==> src/rtl/clock_stepper.sv <==
// Run/step clock-enable generator: one-cycle clk_en strobes from a RUN divider or a debounced STEP button.
// Define AUTO_REPEAT_EN to auto-repeat step strobes while the step button is held.
//
// state    | meaning
// S_STEP   | one strobe per debounced step press; divider held at 0
// S_RUN    | strobe every RUN_DIV cycles from the free-running divider
// S_HALTED | CPU reported halt; strobes suppressed until reset
module clock_stepper #(
    parameter int unsigned DEBOUNCE_CYCLES = 200000,
    parameter int unsigned RUN_DIV         = 1200000,
    parameter int unsigned REPEAT_DELAY    = 10000000,
    parameter int unsigned REPEAT_PERIOD   = 2000000
) (
    input  logic clk,
    input  logic reset,
    input  logic step_btn,
    input  logic mode_btn,
    input  logic halt_i,
    output logic clk_en,
    output logic run_mode_o,
    output logic halted_o,
    output logic heartbeat_o
);

    localparam int unsigned DB_W  = $clog2(DEBOUNCE_CYCLES + 1);
    localparam int unsigned DIV_W = $clog2(RUN_DIV);
    localparam logic [DB_W-1:0]  DB_LAST  = DB_W'(DEBOUNCE_CYCLES - 1);
    localparam logic [DIV_W-1:0] DIV_LAST = DIV_W'(RUN_DIV - 1);

    if (DEBOUNCE_CYCLES < 1 || RUN_DIV < 2 || REPEAT_DELAY < 1 || REPEAT_PERIOD < 1) begin : g_param_check
        $error("clock_stepper: parameter out of range");
    end

    typedef enum logic [1:0] {
        S_STEP   = 2'd0,
        S_RUN    = 2'd1,
        S_HALTED = 2'd2
    } state_t;

    // bit 0 = step button, bit 1 = mode button
    logic [1:0]      sync_a, sync_b, lvl, lvl_q, rise;
    logic [DB_W-1:0] db_cnt [2];
    logic            step_rise, mode_rise;

    state_t           state, state_nxt;
    logic [DIV_W-1:0] div_cnt, div_nxt;
    logic             strobe_q, strobe_nxt;

    always_ff @(posedge clk or posedge reset) begin
        if (reset) begin
            sync_a    <= '0;
            sync_b    <= '0;
            lvl       <= '0;
            lvl_q     <= '0;
            db_cnt[0] <= '0;
            db_cnt[1] <= '0;
        end else begin
            sync_a <= {mode_btn, step_btn};
            sync_b <= sync_a;
            lvl_q  <= lvl;
            for (int i = 0; i < 2; i++) begin
                if (sync_b[i] == lvl[i]) begin
                    db_cnt[i] <= '0;
                end else if (db_cnt[i] == DB_LAST) begin
                    lvl[i]    <= ~lvl[i];
                    db_cnt[i] <= '0;
                end else begin
                    db_cnt[i] <= db_cnt[i] + DB_W'(1);
                end
            end
        end
    end

    assign rise      = lvl & ~lvl_q;
    assign step_rise = rise[0];
    assign mode_rise = rise[1];

`ifdef AUTO_REPEAT_EN
    localparam int unsigned REP_MAX = (REPEAT_DELAY > REPEAT_PERIOD) ? REPEAT_DELAY : REPEAT_PERIOD;
    localparam int unsigned REP_W   = $clog2(REP_MAX + 1);

    logic [REP_W-1:0] rep_cnt, rep_cnt_nxt, rep_target;
    logic             rep_act, rep_act_nxt, rep_first, rep_first_nxt;

    // First repeat waits the long delay, later ones use the shorter period
    assign rep_target = rep_first ? REP_W'(REPEAT_DELAY - 1) : REP_W'(REPEAT_PERIOD - 1);

    always_ff @(posedge clk or posedge reset) begin
        if (reset) begin
            rep_cnt   <= '0;
            rep_act   <= 1'b0;
            rep_first <= 1'b0;
        end else begin
            rep_cnt   <= rep_cnt_nxt;
            rep_act   <= rep_act_nxt;
            rep_first <= rep_first_nxt;
        end
    end
`endif

    always_comb begin
        state_nxt  = state;
        div_nxt    = '0;
        strobe_nxt = 1'b0;
`ifdef AUTO_REPEAT_EN
        rep_cnt_nxt   = '0;
        rep_act_nxt   = 1'b0;
        rep_first_nxt = 1'b0;
`endif
        if (halt_i) begin
            state_nxt = S_HALTED;
        end else begin
            case (state)
                S_STEP: begin
                    strobe_nxt = step_rise;
`ifdef AUTO_REPEAT_EN
                    if (step_rise) begin
                        rep_act_nxt   = 1'b1;
                        rep_first_nxt = 1'b1;
                    end else if (rep_act && lvl[0]) begin
                        rep_act_nxt   = 1'b1;
                        rep_first_nxt = rep_first;
                        if (rep_cnt == rep_target) begin
                            strobe_nxt    = 1'b1;
                            rep_first_nxt = 1'b0;
                        end else begin
                            rep_cnt_nxt = rep_cnt + REP_W'(1);
                        end
                    end
`endif
                    if (mode_rise) begin
                        state_nxt = S_RUN;
`ifdef AUTO_REPEAT_EN
                        rep_act_nxt = 1'b0;
                        rep_cnt_nxt = '0;
`endif
                    end
                end
                S_RUN: begin
                    // a strobe due on the exit cycle is still issued
                    if (div_cnt == DIV_LAST) begin
                        strobe_nxt = 1'b1;
                    end else begin
                        div_nxt = div_cnt + DIV_W'(1);
                    end
                    if (mode_rise) begin
                        state_nxt = S_STEP;
                        div_nxt   = '0;
                    end
                end
                S_HALTED: begin
                    state_nxt = S_HALTED;
                end
                default: begin
                    state_nxt = S_STEP;
                end
            endcase
        end
    end

    always_ff @(posedge clk or posedge reset) begin
        if (reset) begin
            state       <= S_STEP;
            div_cnt     <= '0;
            strobe_q    <= 1'b0;
            heartbeat_o <= 1'b0;
        end else begin
            state       <= state_nxt;
            div_cnt     <= div_nxt;
            strobe_q    <= strobe_nxt;
            heartbeat_o <= heartbeat_o ^ clk_en;
        end
    end

    // halt masks the registered strobe in the very cycle it is raised
    assign clk_en     = strobe_q & ~halt_i;
    assign run_mode_o = (state == S_RUN);
    assign halted_o   = (state == S_HALTED);

endmodule

==> config.mk <==
export PLATFORM = ihp-sg13g2
export DESIGN_NAME = clock_stepper
export DESIGN_NICKNAME = d
export VERILOG_FILES = /design/src/rtl/clock_stepper.sv
export SDC_FILE = /design/constraint.sdc
export NUM_CORES = 1
export LEC_CHECK = 0
export ABC_CLOCK_PERIOD_IN_PS = 2180
export BUFFER_PORTS_ARGS = -buffer_cell sg13g2_buf_2
export CAP_MARGIN = 10
export CORE_MARGIN = 24
export CORE_UTILIZATION = 55
export CTS_CLUSTER_SIZE = 7
export DETAILED_ROUTE_END_ITERATION = 10
export PLACE_DENSITY = 0.72
export REMOVE_ABC_BUFFERS = 1
export SETUP_SLACK_MARGIN = 0.15
export SLEW_MARGIN = 0
export SYNTH_ARGS = -nofsm -noshare
export SYNTH_HDL_FRONTEND = slang
export SYNTH_SLANG_ARGS = --single-unit
export TNS_END_PERCENT = 5
==> constraint.sdc <==
create_clock -name clk -period 2.18 [get_ports clk]
set_input_delay 0.109 -clock clk [delete_from_list [all_inputs] [get_ports clk]]
set_output_delay 0.109 -clock clk [all_outputs]
set_load 0.03 [all_outputs]
==> results of run 1 <==
-- metrics by stage --
stage	setup WS [ns]	area [um2]	hold WS, ns
after floorplan	0.6588	5739	0.1412
after global placement	0.8031	5924	0.1844
after detailed placement	0.7703	5924	0.1845
after CTS	0.7568	6425	0.1132
after global routing	0.6049	6425	0.1136
final	0.7465	6425	0.1096
-- routing by layer --
metal | part of all wire, % | up-vias | GRT usage (%) | routed length, um
Metal5 | 0 | - | 0 | 0
Metal2 | 58 | 881 | 13.96 | 4264
Metal1 | - | 1135 | - | -
Metal3 | 41 | 17 | 7.410 | 3050
Metal4 | 0.77 | 0 | 0 | 57
-- cell usage after synthesis, drive strengths merged --
library cell	instances	area (um2)
dfrbpq	69	3380
nor2	65	471.7
xor2	32	464.5
nand2	26	188.7
xnor2	26	377.4
nand3	15	136.1
nand4	15	163.3
inv	13	70.76
nor4	10	152.4
nand2b	6	65.32
nor3	6	83.46
nor2b	5	45.36
buf	4	30.84
mux2	3	54.43
or2	3	27.22
and2	2	18.14
and3	2	25.40
and4	1	14.52
-- state kept, by name, indices dropped and copies added, names as in the netlist --
signal,count
strobe_q,1
lvl,2
state,2
lvl_q,2
db_cnt,36
sync_b,2
div_cnt,21
sync_a,2
heartbeat_o,1
-- power breakdown --
group | switching (mW) | internal, mW | total [mW]
Sequential | 0.00749 | 1.72 | 1.73
Clock | 0.345 | 0.567 | 0.913
Combinational | 0.0280 | 0.0160 | 0.0440
-- path summary, 6_finish.rpt --
kind                       cells after the start  slack [ns]          end
max in group asynchronous                      5        1.49   db_cnt[35]
min                                            2        0.11   db_cnt[25]
max reg2reg                                    5        0.75  div_cnt[20]
max                                            5        0.75  div_cnt[20]
min reg2reg                                    0        0.20    sync_b[0]
min in group clk                               0        0.20    sync_b[0]
-- layout by cell type, fill, tap and decap left out, drive strengths merged, types with 10 or more instances in the layout --
| cell | n |
|---|---|
| xor2 | 32 |
| nor4 | 10 |
| nand2 | 26 |
| nor2 | 65 |
| inv | 24 |
| dfrbpq | 69 |
| buf | 40 |
| nand3 | 15 |
| nand4 | 15 |
| xnor2 | 26 |
-- kinds of logic after synthesis --
group                  synth area share, %
flip-flops                           58.58
XOR/XNOR                             14.59
AND/OR/NAND/NOR                      24.12
multiplexers                        0.9434
buffers and inverters                1.761
-- cell type report --
| type | count | area (um2) | share of cell area, % |
|---|---|---|---|
| flip-flops and latches | 69 | 3380 | 52.61 |
| multi-input cells | 217 | 2288 | 35.61 |
| clock buffers | 17 | 391.9 | 6.100 |
| repair buffers | 26 | 234.1 | 3.643 |
| inverters | 13 | 70.76 | 1.101 |
| clock inverters | 11 | 59.88 | 0.9319 |
-- worst max-delay path, stage by stage, from the launching register on --
cell and delay, ns:
dfrbpq_1 0.22, nand4_1 0.33, nor4_2 0.38, nand4_1 0.20
xnor2_1 0.12, nor2_1 0.05
-- timing repair --
action | CTS | global route
endpoints found under the hold margin | 6 | 0
hold buffers | 3 | 0
gates resized for setup | 0 | 0
==> results.sh, run 1 <==
export IMPL_outcome="complete, but fails checks"
export IMPL_violations="max-fanout violations"
export IMPL_rsz0062_at_grt="false"
export IMPL_n_antenna_cell=0
export IMPL_r2r_start="div_cnt[0]"
export IMPL_wl_per_cell_um=20.88
export IMPL_tns_ns=0
export IMPL_min_period_ns=1.433
export IMPL_ant_nets=0
export IMPL_critPathArrivalTime_ns=1.64
export IMPL_power_mw=2.685
export IMPL_drtIter0Drc=132
export IMPL_gp_congestion=0.4718
export IMPL_grt_ovfl_total=0
export IMPL_start_util_pct=57.42
export IMPL_vias_per_cell=5.759
export IMPL_hold_class="input pin to asynchronous set/reset pin"
export IMPL_cts_tree="built"
export IMPL_drive_gt1_share_pct=10.48
export IMPL_drv_cap=0
export IMPL_yosysSeqAreaShare_pct=58.58
export IMPL_fillCellCount=493
export IMPL_crit_type="register to register"
export IMPL_dp_cells=322
export IMPL_cellPowerDensity_nw_per_um2=417.9
export IMPL_gr_usage_all_layers_pct=5.150
export IMPL_final_cells=353
export IMPL_syn_cell_area_um2=5770
export IMPL_rows=26
export IMPL_clkTransAtPathRegs_ns=0.03
export IMPL_finalHoldViolations=0
export IMPL_n_tap_cell=0
export IMPL_drv_fanout=1
export IMPL_io_buffers=8
export IMPL_clk_latency_ns=0.33
export IMPL_dpl_hpwl_mm=5.308
export IMPL_die_area_um2=22630
export IMPL_synth_cell_types=22
export IMPL_leakage_nw=257.6
export IMPL_crit_start="div_cnt[0]"
export IMPL_tightestPinTransition_ns=0.4254
export IMPL_postCtsSetupBuffers=0
export IMPL_die_width_um=150.4
export IMPL_grt_pass1_vias=2186
export IMPL_final_core_util_pct=63.94
export IMPL_slew_headroom_pct=83.03
export IMPL_min_period_over_period_pct=65.75
export IMPL_synth_seq_cells=69
export IMPL_grt_max_degree=17
export IMPL_die_h_um=150.4
export IMPL_cts_made_buffers=17
export IMPL_area_growth_pct=11.35
export IMPL_vias=2033
export IMPL_final_nets=349
export IMPL_synth_avg_cell_area_um2=19.04
export IMPL_cts_sinks=69
export IMPL_drt_total_wl_mm=7.372
export IMPL_ios=9
export IMPL_drc_errors=0
export IMPL_timing_fmax_ghz=0.6976
export IMPL_ir_worst_vdd_v=0.003901
export IMPL_coreArea_um2=10050
export IMPL_worst_setup_path_end_kind="register"
export IMPL_finalSetupViolCount=0
export IMPL_grt_pass1_wl_mm=12.83
export IMPL_clock_path_buffers=2
export IMPL_start_kind="register"
export IMPL_root_buffer="buf_4"
export IMPL_netlist_instances=303
export IMPL_maxSlewViolCount=0
export IMPL_antenna_found_initial=0
export IMPL_h_tree_depth=4
export IMPL_worstPathMaxFanout=7
export IMPL_skew_ns=0.002873
export IMPL_drt_pass1_iter_count=4
export IMPL_yosys_warnings=1
export IMPL_crit_required_ns=2.38
Power figures use the tool's default switching activity.
==> run 2, diff against run 1 <==
--- a/config.mk
+++ b/config.mk
@@ -5,14 +5,15 @@
 export SDC_FILE = /design/constraint.sdc
 export NUM_CORES = 1
 export LEC_CHECK = 0
-export ABC_CLOCK_PERIOD_IN_PS = 2180
+export ABC_AREA = 1
+export ABC_CLOCK_PERIOD_IN_PS = 1150
 export BUFFER_PORTS_ARGS = -buffer_cell sg13g2_buf_2
 export CAP_MARGIN = 10
 export CORE_MARGIN = 24
-export CORE_UTILIZATION = 55
+export CORE_UTILIZATION = 54
 export CTS_CLUSTER_SIZE = 7
 export DETAILED_ROUTE_END_ITERATION = 10
-export PLACE_DENSITY = 0.72
+export PLACE_DENSITY = 0.74
 export REMOVE_ABC_BUFFERS = 1
 export SETUP_SLACK_MARGIN = 0.15
 export SLEW_MARGIN = 0
==> constraint.sdc (replaced) <==
create_clock -name clk -period 1.15 [get_ports clk]
set_input_delay 0.0575 -clock clk [delete_from_list [all_inputs] [get_ports clk]]
set_output_delay 0.0575 -clock clk [all_outputs]
set_load 0.03 [all_outputs]
==> run 2 against run 1 <==
  * The run ends with max-fanout violations, negative setup slack unresolved
  * Sequential share of layout area down 4.0 points
  * Sequential cell count unchanged
  * Utilization is 5.9 points higher
  * Fmax fell by 5.2%
  * Non-clock buffer count is 76 higher
  * Power is 90% higher
  * Largest power group unchanged
  * Sequential power up 88%
  * Global-route usage grew 0.19 points
  * Register-to-register slack worse by 1.1 ns
  * Via count increased by 25%
  * Routed wire length increased by 16%
  * Setup slack worse by 1.1 ns
==> results.sh, run 2 <==
export IMPL_outcome="complete, but fails checks"
export IMPL_violations="max-fanout violations, negative setup slack"
export IMPL_ant_nets=0
export IMPL_synth_common_cells="dfrbpq_1, nor2_1, nor3_1, inv_1, nand2_1"
export IMPL_root_buffer="buf_4"
export IMPL_gp_congestion=0.4497
export IMPL_antenna_found_initial=0
export IMPL_synth_cell_types=24
export IMPL_cts_sinks=69
export IMPL_critPathMaxStageDelay_ns=0.18
export IMPL_start_kind="register"
export IMPL_r2r_slack_ns=-0.36
export IMPL_ios=9
export IMPL_endpoint="db_cnt[35]"
export IMPL_yosys_warnings=1
export IMPL_drv_fanout=1
export IMPL_layout_commonest_cell="buf_1"
export IMPL_yosysMostFrequentCell="dfrbpq_1"
export IMPL_die_width_um=149.4
export IMPL_cts_made_buffers=17
export IMPL_min_period_ns=1.511
export IMPL_die_h_um=149.4
export IMPL_largest_reg_flops=36
export IMPL_cts_tree="built"
export IMPL_drc_errors=0
export IMPL_clkTransAtPathRegs_ns=0.03
export IMPL_start_util_pct=55.72
export IMPL_final_nets=454
export IMPL_tightestPinTransition_ns=0.2350
export IMPL_h_tree_depth=4
export IMPL_skew_ns=0.003714
export IMPL_ir_worst_vdd_v=0.005671
export IMPL_finalWorstSetupSlack_ns=-0.3614
export IMPL_area_growth_pct=25.35
export IMPL_grt_ovfl_total=0
export IMPL_synth_avg_cell_area_um2=16.76
export IMPL_gr_usage_all_layers_pct=5.335
export IMPL_yosys_area_top_type="dfrbpq_1"
export IMPL_layout_common_cells="buf_1, dfrbpq_1, nor2_1"
export IMPL_crit_type="register to register"
export IMPL_reg2reg_to="db_cnt[35]"
export IMPL_hold_class="input pin to asynchronous set/reset pin"
export IMPL_drt_total_wl_mm=8.549
export IMPL_netlist_instances=331
export IMPL_reg2reg_depth=14
export IMPL_metal3_usage_pct=7.519
export IMPL_grt_busiest_layer="Metal2"
export IMPL_synth_top_area_share_pct=60.94
export IMPL_cellPowerDensity_nw_per_um2=732.4
export IMPL_syn_cell_area_um2=5547
export IMPL_leakage_nw=234.5
export IMPL_cpMostUsedCell="nor2b_2"
export IMPL_path_cells="nand3_1 > nor2b_2 > nand2_2 > nor2b_2 > nand2_2 > nor2b_2 > nand2_2 > nor2b_2 > nand3_1 > nor3_2 > buf_1 > nand4_1 > nand2b_1 > nor2_1"
export IMPL_dpl_hpwl_mm=5.916
export IMPL_coreArea_um2=9954
export IMPL_worst_setup_path_end_kind="register"
export IMPL_finalSetupViolCount=28
export IMPL_grt_pass1_wl_mm=13.69
export IMPL_r2r_start="db_cnt[20]"
export IMPL_synth_seq_cells=69
export IMPL_crit_required_ns=1.36
export IMPL_drt_pass1_iter_count=4
export IMPL_rsz0062_at_grt="true"
export IMPL_wl_per_cell_um=18.67
export IMPL_timing_fmax_ghz=0.6616
export IMPL_maxSlewViolCount=0
export IMPL_fillCellCount=434
export IMPL_grt_pass1_vias=2416
export IMPL_vias=2534
export IMPL_drv_cap=0
export IMPL_drive_gt1_share_pct=20.96
export IMPL_power_mw=5.092
export IMPL_seq_area_um2=3380
export IMPL_yosysSeqAreaShare_pct=60.94
export IMPL_cp_num_buf_inv=1
export IMPL_drtIter0Drc=144
export IMPL_reg_top3="db_cnt x36, div_cnt x21"
export IMPL_n_tap_cell=0
export IMPL_crit_start="db_cnt[20]"
export IMPL_clock_path_buffers=2
export IMPL_ys_top_cells_by_area="dfrbpq_1, nor3_1, nor2_1, inv_1, nand2_1"
export IMPL_multiInputGateArea_um2=1989
export IMPL_clk_latency_ns=0.32
export IMPL_finalHoldViolations=0
export IMPL_min_period_over_period_pct=131.4
export IMPL_worstPathMaxFanout=3
export IMPL_use_metal2_pct=14.67
export IMPL_io_buffers=8
export IMPL_cp_slowest_cell="dfrbpq_1"
export IMPL_critPathArrivalTime_ns=1.72
export IMPL_n_antenna_cell=0
export IMPL_rows=26
export IMPL_cp_top_family="simple AND/OR/NAND/NOR gates"
export IMPL_top_register="db_cnt"
export IMPL_path_depth=14
export IMPL_die_area_um2=22310
export IMPL_grt_max_degree=17
export IMPL_tns_ns=-4.648
export IMPL_ys_flop_type="dfrbpq_1"
export IMPL_vias_per_cell=5.533
export IMPL_slew_headroom_pct=90.63
export IMPL_use_metal4_pct=0.02083
## run 2: changes by cell type after synthesis, sizes merged, moves of 4 or more
| cell | change |
|---|---|
| xor2 | -30 |
| nand2b | -4 |
| nand4 | -8 |
| nand3 | -7 |
| nor2b | +8 |
| nor4 | -5 |
| inv | +38 |
| nand2 | +9 |
| nor3 | +53 |
| xnor2 | -25 |
| o21ai | +4 |
## run 2: worst reg2reg max path, stage by stage (launching register included)
cell and delay [ns]:
dfrbpq_1 0.18, nand3_1 0.11, nor2b_2 0.09, nand2_2 0.07, nor2b_2 0.07, nand2_2 0.06, nor2b_2 0.07, nand2_2 0.07
nor2b_2 0.07, nand3_1 0.14, nor3_2 0.18, buf_1 0.11, nand4_1 0.09, nand2b_1 0.06, nor2_1 0.03
## run 2: power by group
part	internal, mW	switching, mW	total (mW)
clock network	1.07	0.655	1.73
logic	0.0347	0.0641	0.0988
registers	3.26	0.00644	3.26
## run 2: area by class of cell
cell class              instances  area share, %
clock buffers                  17          5.637
flip-flops and latches         69          48.62
clock inverters                11         0.8612
repair buffers                102          12.03
inverters                      51          4.254
multi-input cells             208          28.60
## run 2: what timing repair did
action,4_1_cts,5_1_grt
pin swaps,5,4
hold buffers,3,0
setup buffers,0,5
gates resized for setup,13,35
endpoints found under the hold margin,4,0
gates cloned,0,0
endpoints found under the setup margin,45,53
## run 2: worst min path at each step
stage | end | depth (start not counted)
final | sync_a[1] | 2
after global routing | sync_a[1] | 2
after CTS | sync_a[1] | 2
after detailed placement | sync_a[1] | 1
after global placement | sync_a[1] | 1
after floorplan | sync_a[0] | 0
## run 2: logic make-up (layout without fill, tap and decap cells)
| kind of cell | count (synthesis) | count (layout) | share of synthesized area, % |
|---|---|---|---|
| compound gates | 6 | 6 | 0.9814 |
| xor+xnor | 3 | 3 | 0.7851 |
| buf+inv | 54 | 181 | 5.397 |
| flops | 69 | 69 | 60.94 |
| mux | 2 | 2 | 0.6542 |
| simple gates | 197 | 197 | 31.24 |
## run 2: stage by stage
step	util (%)	hold WS [ns]	cells	setup slack, ns	area (um2)
4_1_cts	68.10	0.02344	453	-0.2844	6779
3_5_place_dp	62.61	0.1506	422	-0.2700	6232
3_3_place_gp	62.61	0.1490	422	-0.2085	6232
6_report	69.85	0.03020	458	-0.3614	6953
2_1_floorplan	-	0.08973	328	-0.3197	5525
5_1_grt	69.85	0.03568	458	-0.5229	6953
## run 2: layer usage
metal | up-vias | routed length, um
Metal1 | 1365 | -
Metal2 | 1098 | 5002
Metal3 | 71 | 3200
Metal4 | 0 | 346
Metal5 | - | 0
==> run 3, diff against run 2 <==
==> constraint.sdc (replaced) <==
create_clock -name clk -period 1.15 [get_ports clk]
set_input_delay 0.1725 -clock clk [delete_from_list [all_inputs] [get_ports clk]]
set_output_delay 0.1725 -clock clk [all_outputs]
set_load 0.03 [all_outputs]
==> run 3 against run 2 <==
  * The flow still finishes with violations (max-fanout violations, negative setup slack)
  * Power decreased by 0.15%
  * Largest cell class unchanged
  * Critical path depth is 4 lower
  * Final cell count up 0.22%
  * Cell area is 0.18% lower
  * Register-to-register slack hardly changed
  * Clock skew up 0.0012 ns
  * Combinational power increased by 9%
  * Via count decreased by 0.95%
  * Count of clock-buffer cells in the layout is the same
  * Sequential share of layout area is 0.12 points higher
  * Clock power about the same
==> results.sh, run 3 (synthesis results as in run 2) <==
export IMPL_tns_ns=-4.684
export IMPL_n_antenna_cell=0
export IMPL_cts_tree="built"
export IMPL_outcome="complete, but fails checks"
export IMPL_reg_top3="db_cnt x36, div_cnt x21"
export IMPL_grt_ovfl_total=0
export IMPL_clkTransAtPathRegs_ns=0.03
export IMPL_wl_per_cell_um=18.61
export IMPL_reg2reg_to="div_cnt[20]"
export IMPL_clock_path_buffers=2
export IMPL_top_register="db_cnt"
export IMPL_tightestPinTransition_ns=0.2285
export IMPL_final_core_util_pct=69.72
export IMPL_die_area_um2=22310
export IMPL_r2r_start="div_cnt[0]"
export IMPL_gp_congestion=0.4490
export IMPL_hold_path_end="state[1]"
export IMPL_vias=2510
export IMPL_timing_fmax_ghz=0.6681
export IMPL_clk_latency_ns=0.33
export IMPL_h_tree_depth=4
export IMPL_coreArea_um2=9954
export IMPL_area_growth_pct=25.12
export IMPL_antenna_found_initial=0
export IMPL_cellPowerDensity_nw_per_um2=732.6
export IMPL_n_tap_cell=0
export IMPL_die_h_um=149.4
export IMPL_start_kind="register"
export IMPL_drive_gt1_share_pct=18.08
export IMPL_drtIter0Drc=148
export IMPL_ir_worst_vdd_v=0.005910
export IMPL_hold_class="input pin to register"
export IMPL_ios=9
export IMPL_worst_setup_path_end_kind="register"
export IMPL_layout_commonest_cell="buf_1"
export IMPL_cts_sinks=69
export IMPL_rsz0062_at_grt="true"
export IMPL_drv_fanout=1
export IMPL_final_nets=455
export IMPL_drc_errors=0
export IMPL_drv_cap=0
export IMPL_maxSlewViolCount=0
export IMPL_skew_ns=0.004929
export IMPL_slew_headroom_pct=90.89
export IMPL_fillCellCount=457
export IMPL_violations="max-fanout violations, negative setup slack"
export IMPL_vias_per_cell=5.468
export IMPL_rows=26
export IMPL_crit_type="register to register"
export IMPL_ant_nets=0
export IMPL_wl_metal4_um=280
export IMPL_io_buffers=8
export IMPL_hp_start="halt_i"
export IMPL_start_util_pct=55.72
export IMPL_worstPathMaxFanout=5
export IMPL_r2r_slack_ns=-0.35
export IMPL_grt_max_degree=17
export IMPL_crit_required_ns=1.36
export IMPL_dp_slack_ns=-0.2549
export IMPL_layout_common_cells="buf_1, dfrbpq_1, nor2_1"
export IMPL_finalHoldViolations=0
export IMPL_root_buffer="buf_4"
export IMPL_reg2reg_depth=10
export IMPL_finalWorstSetupSlack_ns=-0.3468
export IMPL_final_cells=459
export IMPL_gr_usage_all_layers_pct=5.635
export IMPL_finalSetupViolCount=29
export IMPL_dp_cells=424
export IMPL_min_period_ns=1.497
export IMPL_critPathArrivalTime_ns=1.71
export IMPL_dpl_hpwl_mm=6.222
export IMPL_holdPathStages=3
export IMPL_metal2_length_mm=5.003
export IMPL_grt_pass1_wl_mm=14.17
export IMPL_largest_reg_flops=36
export IMPL_die_width_um=149.4
export IMPL_leakage_nw=230.9
export IMPL_drt_pass1_iter_count=4
export IMPL_drt_total_wl_mm=8.541
export IMPL_min_period_over_period_pct=130.2
export IMPL_cts_made_buffers=17
export IMPL_wl_metal3_mm=3.256
export IMPL_grt_pass1_vias=2474
## run 3: worst max path at each step
stage | from | endpoint | cells after the start
floorplan | reset | db_cnt[0] | 1
global placement | db_cnt[2] | db_cnt[17] | 13
detailed placement | db_cnt[2] | db_cnt[17] | 12
CTS | div_cnt[2] | div_cnt[20] | 9
global route | div_cnt[0] | div_cnt[20] | 10
finish | div_cnt[0] | div_cnt[20] | 10
## run 3: what timing repair did
action / 4_1_cts / 5_1_grt
resized for setup: 12 / 18
endpoints found under the setup margin: 46 / 59
hold buffers: 3 / 0
hold endpoints to repair: 3 / 0
setup buffers: 0 / 4
pin swaps: 2 / 6
## run 3: per-layer routing
metal / track usage [%] / vias up / part of all wire, %
Metal1: - / 1375 / -
Metal3: 8.158 / 49 / 38
Metal5: 0 / - / 0
Metal4: 0 / 0 / 3.3
Metal2: 15.23 / 1086 / 59
## run 3: area by class of cell
cell class	count	area, um2	area share (%)
Multi-Input combinational cell	208	1965	28.31
Timing Repair Buffer	103	856.4	12.34
Inverter	51	284.9	4.105
Sequential cell	69	3382	48.73
Clock buffer	17	391.9	5.647
Clock inverter	11	59.88	0.8627
## run 3: worst max-delay path, stage by stage, from the launching register on
cell and delay (ns):
dfrbpq_1 0.19, nand3_1 0.12, nor3_2 0.10, nand4_1 0.17, nor3_2 0.11, nand4_1 0.12, buf_2 0.12, nor3_2 0.15
nand3_1 0.15, nand2_1 0.06, nor2b_2 0.09
## run 3: report_power, final
group	switching, mW	internal [mW]
Sequential	0.00604	3.26
Combinational	0.0663	0.0416
Clock	0.637	1.07
## run 3: metrics by stage
| stage | area [um2] | hold slack (ns) | power (mW) |
|---|---|---|---|
| final | 6940 | 0.1060 | 5.085 |
| after global routing | 6940 | 0.1102 | 5.234 |
| after CTS | 6820 | 0.07604 | 5.108 |
| after detailed placement | 6272 | 0.1892 | 3.393 |
| after global placement | 6272 | 0.1929 | 3.388 |
| after floorplan | 5525 | 0.1836 | 3.347 |
